==> config.mk <==
export PLATFORM = ihp-sg13g2
export DESIGN_NAME = adder_cpe_pipe
export DESIGN_NICKNAME = d
export VERILOG_FILES = /design/src/rtl/adder_cpe_pkg.sv /design/src/rtl/cpe_crc_enc.sv /design/src/rtl/adder_cpe_pipe.sv
export SDC_FILE = /design/constraint.sdc
export NUM_CORES = 1
export LEC_CHECK = 0
export ABC_CLOCK_PERIOD_IN_PS = 3300
export BUFFER_PORTS_ARGS = -buffer_cell sg13g2_buf_2
export CELL_PAD_IN_SITES_DETAIL_PLACEMENT = 1
export CELL_PAD_IN_SITES_GLOBAL_PLACEMENT = 1
export CORE_ASPECT_RATIO = 1.25
export CORE_UTILIZATION = 48
export CTS_CLUSTER_SIZE = 7
export DETAILED_ROUTE_END_ITERATION = 12
export GPL_TIMING_DRIVEN = 0
export PLACE_DENSITY = 0.92
export SLEW_MARGIN = 20
export SYNTH_ARGS = -nofsm -noshare
export SYNTH_HDL_FRONTEND = slang
export SYNTH_HIERARCHICAL = 1
export SYNTH_SLANG_ARGS = --single-unit
==> constraint.sdc <==
create_clock -name clk -period 3.3 [get_ports clk]
set_clock_uncertainty 0.2 [all_clocks]
set_input_delay 0.33 -clock clk [delete_from_list [all_inputs] [get_ports clk]]
set_output_delay 0.33 -clock clk [all_outputs]
set_load 0.02 [all_outputs]
==> src/rtl/adder_cpe_pkg.sv <==
// Shared definitions for the CPE-protected adder pipeline: operation encodings
// and the default check-code generator polynomial.
package adder_cpe_pkg;

   // 2'b11 is reserved and executes as an add
   typedef enum logic [1:0] {
      OP_ADD  = 2'b00,
      OP_SUB  = 2'b01,
      OP_ADDC = 2'b10,
      OP_RSVD = 2'b11
   } op_e;

   // x^8 + x^2 + x + 1, leading term implicit
   localparam logic [7:0] DEF_POLY = 8'h07;

endpackage

==> src/rtl/cpe_crc_enc.sv <==
// Combinational CRC check-bit encoder: chk = (data * x^NCHK) mod (x^NCHK + POLY).
// Bit-serial LFSR, MSB first, zero seed, fully unrolled over the data width.
module cpe_crc_enc
   import adder_cpe_pkg::*;
#(
   parameter int unsigned     NBIT = 7,
   parameter int unsigned     NCHK = 8,
   parameter logic [NCHK-1:0] POLY = DEF_POLY
) (
   input  logic [NBIT-1:0] data,
   output logic [NCHK-1:0] chk
);

   // crc[i] is the LFSR state after consuming i data bits
   logic [NBIT:0][NCHK-1:0] crc;

   assign crc[0] = '0;

   for (genvar i = 0; i < NBIT; i++) begin : g_step
      logic fb;
      assign fb         = crc[i][NCHK-1] ^ data[NBIT-1-i];
      assign crc[i+1]   = {crc[i][NCHK-2:0], 1'b0} ^ (fb ? POLY : '0);
   end

   assign chk = crc[NBIT];

endmodule

==> src/rtl/adder_cpe_pipe.sv <==
// Two-stage valid/ready adder/subtractor. Stage 1 holds the arithmetic result,
// stage 2 holds the sum with its CRC check bits. Also counts retired results that
// carried (or borrowed) out, saturating.
module adder_cpe_pipe
   import adder_cpe_pkg::*;
#(
   parameter int unsigned               NBIT  = 7,
   parameter int unsigned               NCODE = 15,
   parameter logic [NCODE-NBIT-1:0]     POLY  = DEF_POLY,
   parameter int unsigned               NCNT  = 8
) (
   input  logic             clk,
   input  logic             rst_n,
   input  logic             in_valid,
   output logic             in_ready,
   input  logic [NBIT-1:0]  a,
   input  logic [NBIT-1:0]  b,
   input  logic [1:0]       op,
   input  logic             cin,
   output logic             out_valid,
   input  logic             out_ready,
   output logic [NCODE-1:0] code,
   output logic             cout,
   output logic [NCNT-1:0]  cnt,
   input  logic             cnt_clr
);

   localparam int unsigned NCHK = NCODE - NBIT;

   logic            s1_en, s2_en;
   logic            s1_valid_q, s2_valid_q;
   logic [NBIT-1:0] s1_sum_q;
   logic            s1_cout_q;
   logic [NBIT:0]   res;
   logic            res_cout;
   logic [NCHK-1:0] chk;
   logic [NCODE-1:0] code_q;
   logic            cout_q;
   logic [NCNT-1:0] cnt_q, cnt_d;

   // A stage may load when it is empty or its contents leave this cycle
   assign s2_en    = !s2_valid_q || out_ready;
   assign s1_en    = !s1_valid_q || s2_en;
   assign in_ready = s1_en;

   // Operand arithmetic; SUB reports borrow as the inverted carry
   always_comb begin
      res      = '0;
      res_cout = 1'b0;
      case (op_e'(op))
         OP_SUB:  res = {1'b0, a} + {1'b0, ~b} + {{NBIT{1'b0}}, 1'b1};
         OP_ADDC: res = {1'b0, a} + {1'b0, b} + {{NBIT{1'b0}}, cin};
         default: res = {1'b0, a} + {1'b0, b};
      endcase
      res_cout = (op_e'(op) == OP_SUB) ? ~res[NBIT] : res[NBIT];
   end

   // Stage 1: capture result on accepted input
   always_ff @(posedge clk or negedge rst_n) begin
      if (!rst_n) begin
         s1_valid_q <= 1'b0;
         s1_sum_q   <= '0;
         s1_cout_q  <= 1'b0;
      end else if (s1_en) begin
         s1_valid_q <= in_valid;
         if (in_valid) begin
            s1_sum_q  <= res[NBIT-1:0];
            s1_cout_q <= res_cout;
         end
      end
   end

   cpe_crc_enc #(
      .NBIT (NBIT),
      .NCHK (NCHK),
      .POLY (POLY)
   ) u_crc (
      .data (s1_sum_q),
      .chk  (chk)
   );

   // Stage 2: capture codeword; holds while stalled downstream
   always_ff @(posedge clk or negedge rst_n) begin
      if (!rst_n) begin
         s2_valid_q <= 1'b0;
         code_q     <= '0;
         cout_q     <= 1'b0;
      end else if (s2_en) begin
         s2_valid_q <= s1_valid_q;
         if (s1_valid_q) begin
            code_q <= {s1_sum_q, chk};
            cout_q <= s1_cout_q;
         end
      end
   end

   // Carry-event counter next state; clear beats increment
   always_comb begin
      cnt_d = cnt_q;
      if (cnt_clr) begin
         cnt_d = '0;
      end else if (s2_valid_q && out_ready && cout_q && (cnt_q != {NCNT{1'b1}})) begin
         cnt_d = cnt_q + NCNT'(1);
      end
   end

   // Carry-event counter register
   always_ff @(posedge clk or negedge rst_n) begin
      if (!rst_n) begin
         cnt_q <= '0;
      end else begin
         cnt_q <= cnt_d;
      end
   end

   assign out_valid = s2_valid_q;
   assign code      = code_q;
   assign cout      = cout_q;
   assign cnt       = cnt_q;

endmodule

# == Word-level counts from Yosys, hierarchy flattened ==
# Index checks and enable logic that the tools add are counted.
# op_classes
addsub,5
mul,0
div,0
order_cmp,0
eq_ne,3
n_shift,0
muxes,11
n_bitwise,14
reduce_logical,10
# op_table
operator,count
8-bit XOR,6
3-bit two-way mux,7
7-bit by 7-bit adder with 8-bit output,2
"8-bit by 1-bit adder with 8-bit output, second input constant",2
8-bit two-way mux,2
8-bit one-hot mux with 2 select lines,1
8-bit by 1-bit adder with 8-bit output,1
"8-bit != test, second input constant",1
7-bit NOT,1
1-bit XOR,5
2-bit AND reduction,2
1-bit logical AND,3
"2-bit by 1-bit == test with 1-bit output, second input constant",1
"2-bit == test, second input constant",1
1-bit logical NOT,2
1-bit logical OR,2
2-bit nonzero test,1
1-bit two-way mux,1
1-bit NOT,1
"1-bit XOR, first input constant",1
# word_totals
ff_bits,34
latchBits,0
mem_bits_rw,0
mem_bits_ro,0
inputBits,22
output_inout_bits,26
word_cells,50
mem_count,0

# == Depth between registers and ports, before layout ==
# Gate-level depths: netlist of the first run.
# depth
ltp_word,18
depth_mapped,8
depth_no_buf,7

# == Cells and area by module ==
# The synthesis of the first run kept the hierarchy.
# modules_own_cells
module,n_inst,cells_per_inst,area_each_um2,seq_area_each_um2
adder_cpe_pipe,1,268,4154.6,1665.6
cpe_crc_enc,1,11,152.4,0.0

# == Worst setup path before layout of the first run ==
# Ideal clock, no wire load.
# synth_timing
path_kind,input to register
start,input port a[0]
end,register s1_sum_q[6]
setup_time_ns,0.124
arrival_time_ns,1.241
required_time_ns,2.976
slack_ns,1.735
stages,8
n_path_buf,1
cell_sequence,buf_8 nor2b_1 a21oi_1 nor4_1 a221oi_1 a21oi_1 mux2_1 or4_1
# synth_between
elab_chain_cells,3
elab_cells_between_ends,5
cone_classes,add/sub (4); mux (1)
# synth_rtl
element,line_no,source
start: declaration,adder_cpe_pipe.sv:16,"input logic [NBIT-1:0] a,"
"7-bit by 7-bit adder with 8-bit output, on equally long branches","adder_cpe_pipe.sv:52, adder_cpe_pipe.sv:53, adder_cpe_pipe.sv:51",
"8-bit by 1-bit adder with 8-bit output, on equally long branches","adder_cpe_pipe.sv:52, adder_cpe_pipe.sv:51",
8-bit one-hot mux with 2 select lines *,adder_cpe_pipe.sv:50,case (op_e'(op))
end signal: assignment,adder_cpe_pipe.sv:67,s1_sum_q <= res[NBIT-1:0];
end: declaration,adder_cpe_pipe.sv:32,logic [NBIT-1:0] s1_sum_q;
# Mark *: on every way between the ends. The rest lies on a longest branch, timed or not.
# A chain may end at the register's enable or synchronous reset.

# == Final worst setup path of the first run ==
# Same ends and word-level chain as after synthesis.

==> results of run 1 <==
-- critical path, delay by kind of cell --
family / cells / cell delay [ns]
AND/OR/NAND/NOR: 3 / 0.50
buffers and inverters: 3 / 0.30
AO/OA/AOI/OAI: 3 / 0.37
multiplexers: 1 / 0.18
-- through the flow --
step                total power [mW]  utilization [%]  cells
finish                          1.29             58.1    353
global route                    1.35             58.1    353
CTS                             1.30             58.1    353
detailed placement              1.10             56.2    338
global placement                1.08             55.0    324
floorplan                      0.962                -    279
-- cell usage in the layout, fill, tap and decap left out, types with 2 or more instances in the layout --
master	n
sg13g2_a21o_1	3
sg13g2_a21oi_1	10
sg13g2_a21oi_2	2
sg13g2_a221oi_1	9
sg13g2_a22oi_1	11
sg13g2_and2_1	9
sg13g2_and3_1	4
sg13g2_buf_1	18
sg13g2_buf_2	47
sg13g2_buf_4	9
sg13g2_buf_8	5
sg13g2_dfrbpq_1	34
sg13g2_inv_1	19
sg13g2_mux2_1	18
sg13g2_nand2_1	20
sg13g2_nand2b_1	11
sg13g2_nand3_1	18
sg13g2_nand3b_1	3
sg13g2_nand4_1	6
sg13g2_nor2_1	20
sg13g2_nor2b_1	5
sg13g2_nor3_1	14
sg13g2_o21ai_1	18
sg13g2_or2_1	3
sg13g2_xnor2_1	17
sg13g2_xor2_1	11
-- state kept, by name, summed over array words and instances, names as in the netlist --
name / count
out_valid: 1
s1_cout_q: 1
s1_valid_q: 1
cnt: 8
s1_sum_q: 7
cout: 1
code: 15
-- how the worst max path moves through the flow --
stage                       end  start  cells past startpoint  slack [ns]
CTS                 s1_sum_q[6]   a[0]                     10        1.53
global route        s1_sum_q[6]   a[0]                     10        1.42
global placement    s1_sum_q[6]   a[0]                      9        1.51
finish              s1_sum_q[6]   a[0]                     10        1.52
detailed placement  s1_sum_q[6]   a[0]                     10        1.30
floorplan           s1_sum_q[6]   a[0]                      8        1.74
-- power groups by stage --
stage | combinational (mW) | sequential (mW) | clock, mW
finish | 0.344 | 0.740 | 0.202
global placement | 0.330 | 0.746 | 0
global route | 0.379 | 0.752 | 0.224
detailed placement | 0.349 | 0.750 | 0
CTS | 0.349 | 0.744 | 0.205
floorplan | 0.178 | 0.784 | 0
-- routing by layer --
layer	global-route usage [%]	routed length, µm	vias up
Metal1	-	-	1159
Metal2	20.4	5040	996
Metal3	9.95	3390	28
Metal4	0.195	178	0
Metal5	0	0	-
-- final cells by class --
type / instances / area share [%]
Timing Repair Buffer: 59 / 10.2
Clock buffer: 9 / 2.62
Clock inverter: 6 / 0.656
Buffer: 11 / 3.32
Sequential cell: 34 / 33.4
Multi-Input combinational cell: 220 / 48.2
Inverter: 14 / 1.57
-- cells by family after synthesis --
kind of cell,Yosys count,synth area share [%]
xor+xnor,28,9.44
mux,18,7.58
compound gates,53,13.3
simple gates,121,25.4
flops,34,38.7
buf+inv,25,5.65
==> impl.org, run 1 <==
** Critical path
- Most frequent cell on the critical path :: sg13g2_a21oi_1
- Cell with the biggest individual delay on the critical path :: sg13g2_nor4_1
- STA classifies the critical path endpoint as a flop.
- R2R Path End :: code[10]
- The worst register-to-register path has a setup slack of 1.84 ns.
- Worst endpoint required time :: 3.20 ns
- The worst register-to-register path begins at out_valid.
- Crit path arrival time :: 1.68 ns
- Maximum net fanout on the critical path :: 8
- Largest incremental delay on the critical path :: 0.20 ns
- Kind of critical path :: input pin to flop
- Traced cell by cell, the critical path runs through buf_2 -> buf_8 -> buf_1 -> nor2b_1 -> a21oi_1 -> nor4_1 -> a221oi_1 -> a21oi_1 -> mux2_1 -> or4_1.
- Number of cells on the worst reg-to-reg path :: 6
- STA classifies the critical path startpoint as an input pin.

** Yosys
- Yosys top cell by area :: sg13g2_dfrbpq_1
- Cell types with the largest area share after synthesis :: sg13g2_dfrbpq_1, sg13g2_mux2_1, sg13g2_xnor2_1
- Total number of yosys warnings :: 4
- After synthesis, the largest area contributor takes up 38.7% of total cell area.
- The synthesized netlist contains 34 unique library cells.
- Most frequently used cell type in the post-synthesis netlist :: sg13g2_dfrbpq_1
- Main flop type after synthesis :: sg13g2_dfrbpq_1
- The number of nets handed over by synthesis was 301.
- Synthesized area per cell :: 15.4 µm²
- Synth Register Bits :: 34
- Number of instances in the synthesized netlist :: 279
- Counting instances in the post-synthesis netlist gives the leading cell types as sg13g2_dfrbpq_1, sg13g2_nand2_1, sg13g2_nor2_1.
- For this run, the register share of the synthesized area comes to 38.7%.
- Total standard cell area after synthesis :: 4310 µm²

** Cells and area
- Area of the multi-input gates :: 2400 µm²
- The number of antenna diodes in the final layout is 0.
- Relative to the synthesized area, the layout overhead comes to 15.6%.
- Final net count :: 371
- Design area :: 4980 µm²
- Filler Cells Inserted :: 613
- Footprint of the flip-flops and latches :: 1670 µm²
- The post-route netlist has 19.5% of its cells at a drive strength greater than 1.

** STA
- The number of max-fanout violations in the final report came to 0.
- Number of hold-slack violations in the final timing report :: 0
- Hold_ws :: 0.0950 ns
- Setup repair after global routing left no endpoint under its margin.
- Crit share post-route :: 54.1%
- Setup violations remaining at the end of the flow were counted as 0.
- For this run, the top clock speed supported by timing is 0.560 GHz.
- Max-slew violation count :: 0
- At the pin with the least slew margin, the transition time is 0.353 ns.
- Setup TNS after final layout :: 0 ns
- PnR worst setup slack :: 1.52 ns
- Minimum clock period :: 1.78 ns
- Rel. slew slack :: 85.9%

** Floorplan
- After floorplanning, the core was sized to cover 8570 µm².
- Row generation in the floorplan step produced 27 rows.
- The initial utilization of the core area, before any placement, comes to 50.2%.
- Measured along the y axis, the die boundary spans 141 µm.
- Die Wd :: 120 µm
- 48 I/O pins were placed.
- Across the placement rows, the number of tap cells is 0.
- The die covers 16900 µm².

** Min path
- Hold wc startpoint :: in_valid
- Worst hold path type :: input pin to flop
- Counting instances, the worst hold path has a depth of 2.
- End of the worst hold path :: s1_valid_q

** Power and ir drop
- Internal power comes to 0.966 mW.
- Combinational share of power :: 26.8%
- Sequential cells burn 57.5% of the power.
- Summed over all nets, the switching power comes to 0.321 mW.
- Fraction of power spent switching nets :: 24.9%
- Power density of the placed cells :: 258 nW/µm²
- Of the total power, the clock network draws 15.7%.
- Peak supply drop :: 0.00104 V
- Summed over all cells, the static leakage comes to 213 nW.

** Placed design
- Placed inst area :: 4820 µm²
- Port buffer count :: 45
- At the placement stage, the worst setup path has a slack of 1.30 ns.
- Final weighted congestion in routability-driven placement :: 0.487
- The HPWL after detailed placement is 7.17 mm.

** CTS
- In this run the post-CTS setup repair buffer count came out at 0.
- The later pin in the worst-skew pair is clocked with a latency of 0.22 ns.
- Root buf cell :: sg13g2_buf_4
- In this run, post-CTS repair resized a total of 0 instances.
- CTS buffer count :: 9
- Post-cts hold buffer count :: 0
- Clk sinks :: 34
- CTS tree :: built
- Number of buffers on the longest clock path :: 2
- After clock tree synthesis, the clock-pin slew on the worst setup and hold paths is 0.04 ns.
- The H-tree generated during clock tree synthesis spans 3 levels.

** Global route
- The first global-routing pass estimated 14.1 mm of wire.
- Antenna violations before repair :: 0
- Overall overflow remaining after global route :: 0
- Maximum number of pins on one net before global-route repair :: 9
- Overall routing resource usage :: 7.32%
- Via count of the first global-routing pass :: 2274

** Route
- The final layout contains routed wiring with a total length of 8.61 mm.
- In the routed layout, each cell is associated on average with a via count of 6.18.
- Detailed Routing Iterations Pass 1 :: 4
- Iteration-0 DRC Markers :: 157
- Dividing the detail-routed wire length by the instance count gives 24.4 µm.
- Summing over every cut layer, the via total after detailed routing is 2183.
- The count of nets left with antenna violations once routing finished came out at 0.
- Detailed-route DRC error count :: 0

** Job
- Across the run, the number of max-cap violations was 0.

** Status
- Run status :: complete, no violations
Note: power is estimated with default switching activity, not from simulation.
==> run 2, diff against run 1 <==
ABC_CLOCK_PERIOD_IN_PS = 1450   (was 3300)
CORE_UTILIZATION = 40   (was 48)
PLACE_DENSITY = 0.82   (was 0.92)
clock period = 1.45 ns   (was 3.3 ns; I/O delays follow)
==> run 2 against run 1 <==
  * Worst hold slack got worse by 0.087 ns
  * Cell area is 9.3% higher
  * Core utilization decreased by 6.0 points
  * Sequential cell count unchanged
  * Die area increased by 14%
  * First-iteration DRC count grew 6.4%
  * Critical path depth stayed put
  * Total power is 130% higher
  * Non-clock buffer count is 24 higher
  * Largest power group unchanged
==> impl.org, run 2 (synthesis gave the netlist of run 1 again) <==
** CTS
- Clock transition at the register clock pins on the worst setup and hold paths after CTS :: 0.04 ns (about the same)
- Number of buffers on the longest clock path :: 2 (unchanged)
- Root buf cell :: sg13g2_buf_4 (unchanged)
- Clock latency at the later pin of the worst-skew pair :: 0.22 ns (about the same)
- The total number of clock tree sinks was 34 (unchanged).
- CTS tree :: built (unchanged)
- CTS buffer count :: 9 (unchanged)
- The H-tree depth reported by CTS was 3 (unchanged).

** Critical path
- Kind of cell adding the most delay to the critical path :: simple AND/OR/NAND/NOR gates (unchanged)
- The number of cells on the worst reg-to-reg path came to 6 (unchanged).
- Crit path arrival time :: 1.31 ns (was 1.68 ns)
- The cell with the largest stage delay on the worst path was sg13g2_mux2_1 (was sg13g2_nor4_1).
- Worst setup path startpoint :: a[0] (unchanged)
- Kind of end point of the critical path :: flop (unchanged)
- Startpoint kind of the worst setup timing path :: input pin (unchanged)
- The type of the setup path with the least slack was input pin to flop (unchanged).
- The reg2reg setup slack came to 0.11 ns (was 1.84 ns).
- Worst endpoint required time :: 1.35 ns (was 3.20 ns)
- Worst setup path end :: s1_sum_q[6] (unchanged)
- The number of gates on the worst path with buffers counted is 10 (unchanged).
- The count of buffering cells on the critical path with inverters included came to 3 (unchanged).
- Startpoint of the lowest-slack register-to-register path :: out_valid (unchanged)
- The longest individual stage delay on the worst path was 0.18 ns (was 0.20 ns).
- Cells traversed along the worst timing path :: buf_4 -> buf_8 -> buf_8 -> nor2b_2 -> a21oi_2 -> nor4_1 -> a221oi_1 -> a21oi_1 -> mux2_1 -> or4_1 (was buf_2 -> buf_8 -> buf_1 -> nor2b_1 -> a21oi_1 -> nor4_1 -> a221oi_1 -> a21oi_1 -> mux2_1 -> or4_1)
- The most prevalent standard cell on the critical path is sg13g2_buf_8 (was sg13g2_a21oi_1).
- Maximum net fanout on the critical path :: 8 (unchanged)
- The end of the worst register-to-register path is s1_sum_q[6] (was code[10]).

** Min path
- The type of the worst min-delay path is input pin to flop (unchanged).
- Hold wc startpoint :: a[6] (was in_valid)

** Global route
- The leftover overflow at the end of global routing was 0 (unchanged).
- Antenna violations before repair :: 0 (unchanged)
- The pin count of the biggest net entering global routing was 9 (unchanged).
- The wire length of the first global-routing pass came to 14.9 mm (was 14.1 mm).
- The number of global-route vias before repair is 2343 (was 2274).
- Overall routing resource usage :: 6.85% (was 7.32%)

** Route
- The post-route DRC violation count is 0 (unchanged).
- The routed via count divided by cell count is 6.05 (was 6.18).
- Via count of the routed design :: 2280 (was 2183)
- The detail-routed net length per standard cell came to 25.1 µm (was 24.4 µm).
- Total Wirelength :: 9.46 mm (was 8.61 mm)
- The first-pass detailed-route iteration total came to 4 (unchanged).
- Iteration-0 DRC Markers :: 167 (was 157)
- The post-route antenna net violation count is 0 (unchanged).

** Cells and area
- Commonest cells after routing, fill and taps aside: sg13g2_buf_2, sg13g2_dfrbpq_1, sg13g2_buf_1 (was sg13g2_buf_2, sg13g2_dfrbpq_1, sg13g2_nand2_1, sg13g2_nor2_1, sg13g2_inv_1).
- Count of non-filler cells in the finished layout :: 377 (was 353)
- Final core utilization :: 52.1% (was 58.1%)
- The share of cells above drive strength 1 was 22.5% (was 19.5%).
- The layout overhead on the synthesized area is 26.4% (was 15.6%).
- The leading cell type in the layout, fill and taps excluded was sg13g2_buf_2 (unchanged).
- Antenna diodes :: 0 (unchanged)
- The net count of the finished layout was 395 (was 371).
- The number of flip-flops in the largest register is 15 (unchanged).

** STA
- Max Fclk :: 0.707 GHz
- The worst hold margin is 0.00781 ns (was 0.0950 ns).
- Crit share post-route :: 97.6%
- The worst path in the final design needs a cycle of 1.41 ns, including I/O delays and setup.
- Rel. slew slack :: 86.6% (was 85.9%)
- Setup TNS after final layout :: 0 ns (unchanged)
- The actual transition at the worst max-transition pin is 0.337 ns (was 0.353 ns).
- The count of endpoints failing hold in the final timing report is 0 (unchanged).
- Count of endpoints failing setup in the final report :: 0 (unchanged)
- The number of pins exceeding their max-slew limit in the final report is 0 (unchanged).
- RSZ-0062 raised after global routing :: true (was false)
- Number of max-fanout violations in the final report :: 0 (unchanged)

** Floorplan
- The total number of placement rows came to 30 (was 27).
- Starting density of the core :: 41.2% (was 50.2%)
- The die area came to 19300 µm² (was 16900 µm²).
- The height of the chip was 151 µm (was 141 µm).
- The die extent in x was 128 µm (was 120 µm).
- CORE AREA :: 10500 µm² (was 8570 µm²)
- The number of well-tap cells placed came to 0 (unchanged).
- The number of top-level design ports is 48 (unchanged).

** Power and ir drop
- Reported leakage power :: 310 nW (was 213 nW)
- The maximum VDD drop was 0.00442 V (was 0.00104 V).
- The cell area power density is 550 nW/µm² (was 258 nW/µm²).

** Job
- Maximum capacitance violations :: 0 (unchanged)

** Placed design
- The placed wire-length estimate was 7.47 mm (was 7.17 mm).
- Placed cell count :: 338 (unchanged)
- The final weighted congestion in routability-driven placement came to 0.483 (was 0.487).
- The number of buffer cells added on primary ports came to 45 (unchanged).

** Status
- Run status :: complete, no violations (unchanged)
run 2: changes by cell type in the layout (fill, tap and decap cells not counted), moves of 2 or more:
cell | before | now
sg13g2_a21oi_1 | 10 | 8
sg13g2_nand2_2 | 1 | 3
sg13g2_buf_8 | 5 | 8
sg13g2_dlygate4sd3_1 | 0 | 5
sg13g2_nand2_1 | 20 | 18
sg13g2_buf_1 | 18 | 28
sg13g2_a21oi_2 | 2 | 4
sg13g2_buf_16 | 0 | 4
run 2: report_power, final:
| group | internal (mW) | total [mW] | switching [mW] |
|---|---|---|---|
| Sequential | 1.58 | 1.68 | 0.102 |
| Combinational | 0.423 | 0.846 | 0.423 |
| Clock | 0.239 | 0.462 | 0.223 |
run 2: per-stage QoR:
| stage | setup slack [ns] | power (mW) | cell area [µm²] |
|---|---|---|---|
| after floorplan | 0.0704 | 2.19 | 4310 |
| after global placement | -0.172 | 2.45 | 4720 |
| after detailed placement | -0.356 | 2.50 | 4820 |
| after CTS | -0.0414 | 2.98 | 5130 |
| after global routing | -0.0627 | 3.15 | 5450 |
| final | 0.0354 | 2.99 | 5450 |
run 2: how the worst min path moves through the flow:
stage | end | depth (start not counted)
finish | s1_cout_q | 3
global route | s1_cout_q | 3
CTS | s1_cout_q | 3
detailed placement | cnt[7] | 2
global placement | code[12] | 2
floorplan | cnt[5] | 1
run 2: routing by layer:
| metal | GRT usage (%) | part of all wire (%) | wire length, µm |
|---|---|---|---|
| Metal2 | 19.9 | 61 | 5760 |
| Metal3 | 8.90 | 38 | 3630 |
| Metal4 | 0 | 0.78 | 74 |
| Metal5 | 0 | 0 | 0 |
run 2: worst reg2reg max path, delay by kind of cell (launching register included):
kind | cells | stage delay [ns]
flip-flops | 1 | 0.21
buffers and inverters | 1 | 0.13
AND/OR/NAND/NOR | 4 | 0.57
multiplexers | 1 | 0.11
run 2: what timing repair did:
| action | in CTS | in global routing |
|---|---|---|
| resized for setup | 9 | 24 |
| setup buffers | 5 | 15 |
| hold buffers | 5 | 0 |
| endpoints found under the hold margin | 11 | 0 |
| pin swaps | 7 | 21 |
| setup endpoints to repair | 11 | 14 |
run 2: layout make-up:
| type | instances | area [µm²] |
|---|---|---|
| clock inverters | 6 | 32.7 |
| clock buffers | 9 | 131 |
| flip-flops and latches | 34 | 1670 |
| multi-input cells | 220 | 2430 |
| inverters | 14 | 78.0 |
| fillers | 737 | 5010 |
| plain buffers | 10 | 180 |
| repair buffers | 84 | 925 |
==> run 3, diff against run 2 <==
BUFFER_PORTS_ARGS = -buffer_cell sg13g2_buf_4   (was -buffer_cell sg13g2_buf_2)
==> run 3 against run 2 <==
  * Maximum frequency shrank 0.62%
  * Combinational power grew 7.7%
  * Total power grew 2.6%
  * Global-route usage is the same
  * Worst hold slack gained 0.013 ns
  * Cell count shrank 2.9%
  * Sequential power is essentially flat
  * Sequential cell count is the same
  * Worst setup slack lost 0.0088 ns
  * Largest power group unchanged
  * Core utilization grew 0.26 points
==> impl.org, run 3 (synthesis gave the netlist of run 1 again) <==
** Status
- Run status :: complete, no violations (unchanged)

** Floorplan
- Die Y :: 151 µm (unchanged)
- # Taps :: 0 (unchanged)
- The die extent in x came to 128 µm (unchanged).
- Starting density of the core :: 41.2% (unchanged)
- CORE AREA :: 10500 µm² (unchanged)
- Count of standard-cell rows :: 30 (unchanged)
- The die area came to 19300 µm² (unchanged).
- The number of top-level design ports is 48 (unchanged).

** Critical path
- Worst endpoint required time :: 1.35 ns (about the same)
- Kind of critical path :: input pin to flop (unchanged)
- The kind of start point of the critical path was an input pin (unchanged).
- Worst setup path startpoint :: a[0] (unchanged)
- The launch instance of the worst register-to-register path was out_valid (unchanged).
- Maximum net fanout on the critical path :: 8 (unchanged)
- The data arrival time of the worst path came to 1.33 ns (was 1.31 ns).
- Kind of end point of the critical path :: flop (unchanged)
- The number of cells on the worst reg-to-reg path was 6 (unchanged).

** Cells and area
- The filler cell count in the final layout was 720 (was 737).
- Count of non-filler cells in the finished layout :: 366 (was 377)
- Commonest cells after routing, fill and taps aside :: sg13g2_buf_4, sg13g2_dfrbpq_1, sg13g2_buf_1, sg13g2_nor2_1 (was sg13g2_buf_2, sg13g2_dfrbpq_1, sg13g2_buf_1)
- The net count of the finished layout came to 384 (was 395).
- The number of flip-flops in the largest register came to 15 (unchanged).
- The layout overhead on the synthesized area was 27.0% (was 26.4%).
- Share of final-layout standard cells stronger than drive strength 1 :: 22.1% (was 22.5%)
- Antenna diodes :: 0 (unchanged)
- Leading cell type in the layout, fill and taps excluded :: sg13g2_buf_4 (was sg13g2_buf_2)

** Global route
- The pin count of the biggest net entering global routing came to 9 (unchanged).
- Overall overflow remaining after global route :: 0 (unchanged)
- The initial antenna violation count is 0 (unchanged).
- The overall track demand over capacity in global routing was 6.85% (unchanged).
- Via count of the first global-routing pass :: 2278 (was 2343)
- The wire length of the first global-routing pass was 14.8 mm (was 14.9 mm).

** STA
- The number of pins exceeding their max-slew limit in the final report is 0 (unchanged).
- The count of endpoints failing hold in the final timing report was 0 (unchanged).
- The worst setup slack after layout came to 0.0265 ns (was 0.0354 ns).
- The actual transition at the worst max-transition pin was 0.351 ns (was 0.337 ns).
- The number of max-fanout violations in the final report is 0 (unchanged).
- Max Fclk :: 0.703 GHz (was 0.707 GHz)
- Minimum clock period :: 1.42 ns (was 1.41 ns)
- The relative max-transition margin is 86.0% (was 86.6%).
- Count of endpoints failing setup in the final report :: 0 (unchanged)
- The final period utilization is 98.2% (was 97.6%).

** Power and ir drop
- Power density of the placed cells :: 561 nW/µm² (was 550 nW/µm²)
- The final total power came to 3.07 mW (was 2.99 mW).
- Peak supply drop :: 0.00431 V (was 0.00442 V)
- Reported leakage power :: 313 nW (was 310 nW)

** Min path
- The type of the worst min-delay path is input pin to flop (unchanged).
- The cell count of the worst hold path came to 4 (was 3).
- Hold wc startpoint :: cin (was a[6])

** Route
- The sum of Metal4 wire segment lengths after detailed routing came to 169 µm (was 74 µm).
- The detail-routed net length per standard cell came to 25.4 µm (was 25.1 µm).
- The post-route antenna net violation count was 0 (unchanged).
- Iteration-0 DRC Markers :: 111 (was 167)
- The post-route DRC violation count was 0 (unchanged).
- The routed via count divided by cell count was 6.06 (was 6.05).
- The first-pass detailed-route iteration total is 4 (unchanged).
- Metal2 Wirelength :: 5.52 mm (was 5.76 mm)
- Metal3 wirelength from detailed routing :: 3.60 mm (was 3.63 mm)
- Total Wirelength :: 9.29 mm (was 9.46 mm)
- Via count of the routed design :: 2218 (was 2280)

** CTS
- The clock latency of the later-clocked register in the worst-skew pair was 0.23 ns (was 0.22 ns).
- Root buf cell :: sg13g2_buf_4 (unchanged)
- CTS buffer count :: 9 (unchanged)
- H-tree depth :: 3 (unchanged)
- The clock slew seen by the registers of the worst setup and hold paths came to 0.04 ns (about the same).
- The worst-case clock buffer depth is 2 (unchanged).
- The total number of clock tree sinks came to 34 (unchanged).
- CTS tree :: built (unchanged)

** Placed design
- Final weighted congestion in routability-driven placement :: 0.483 (about the same)
- Placed cell count :: 338 (unchanged)
- The placed wire-length estimate was 7.30 mm (was 7.47 mm).
- The worst slack at placement is -0.321 ns (was -0.356 ns).
- The number of buffer cells added on primary ports came to 45 (unchanged).

** Job
- The number of max-cap violations is 0 (unchanged).
==> run 3: changes by cell type in the layout (fill, tap and decap cells not counted), sizes merged <==
cell,previous run,this run
buf,98,87
==> run 3: cell type report <==
class	count	area, µm²	area share, %
flip-flops and latches	34	1670	30.4
multi-input cells	220	2420	44.3
clock inverters	6	32.7	0.597
plain buffers	10	158	2.88
clock buffers	9	131	2.39
inverters	14	79.8	1.46
repair buffers	73	983	18.0
==> run 3: per-stage QoR <==
step | hold slack (ns) | cell area [µm²] | setup TNS [ns] | util (%)
finish | 0.0213 | 5470 | 0 | 52.4
global route | 0.0147 | 5470 | -0.100 | 52.4
CTS | 0.00673 | 5320 | -0.0187 | 50.9
detailed placement | 0.0874 | 5060 | -1.62 | 48.4
global placement | 0.0753 | 4960 | -0.284 | 47.5
floorplan | -0.00222 | 4310 | 0 | -
==> run 3: what timing repair did <==
item / CTS / global route
hold buffers: 5 / 0
resized for setup: 5 / 15
setup endpoints to repair: 9 / 14
pin swaps: 3 / 17
hold endpoints to repair: 11 / 0
setup buffers: 0 / 9
==> run 3: path summary, 6_finish.rpt <==
check                               to  slack (ns)
max                        s1_sum_q[4]        0.03
min                        s1_sum_q[0]        0.02
max reg2reg                s1_sum_q[6]        0.12
min reg2reg                   code[12]        0.10
max in group asynchronous         cout        0.64
min in group asynchronous      code[9]        0.10
==> run 3: layer usage <==
layer   vias to the layer above  track usage (%)  share of wire [%]
Metal5                        -                0                  0
Metal4                        0                0                1.8
Metal3                       29             9.30                 39
Metal2                     1004             19.4                 59
Metal1                     1185                -                  -
==> run 3: power breakdown <==
group,internal (mW),switching [mW]
clock network,0.239,0.225
registers,1.58,0.113
logic,0.491,0.420
total,2.31,0.758
==> run 3: critical path, stage by stage <==
cell and delay (ns):
sg13g2_buf_4 0.07, sg13g2_buf_8 0.08, sg13g2_buf_16 0.07, sg13g2_nand2b_1 0.11, sg13g2_o21ai_1 0.22, sg13g2_buf_1 0.13, sg13g2_nand4_1 0.11, sg13g2_nand4_1 0.08
sg13g2_xnor2_1 0.07, sg13g2_a221oi_1 0.16, sg13g2_a22oi_1 0.08
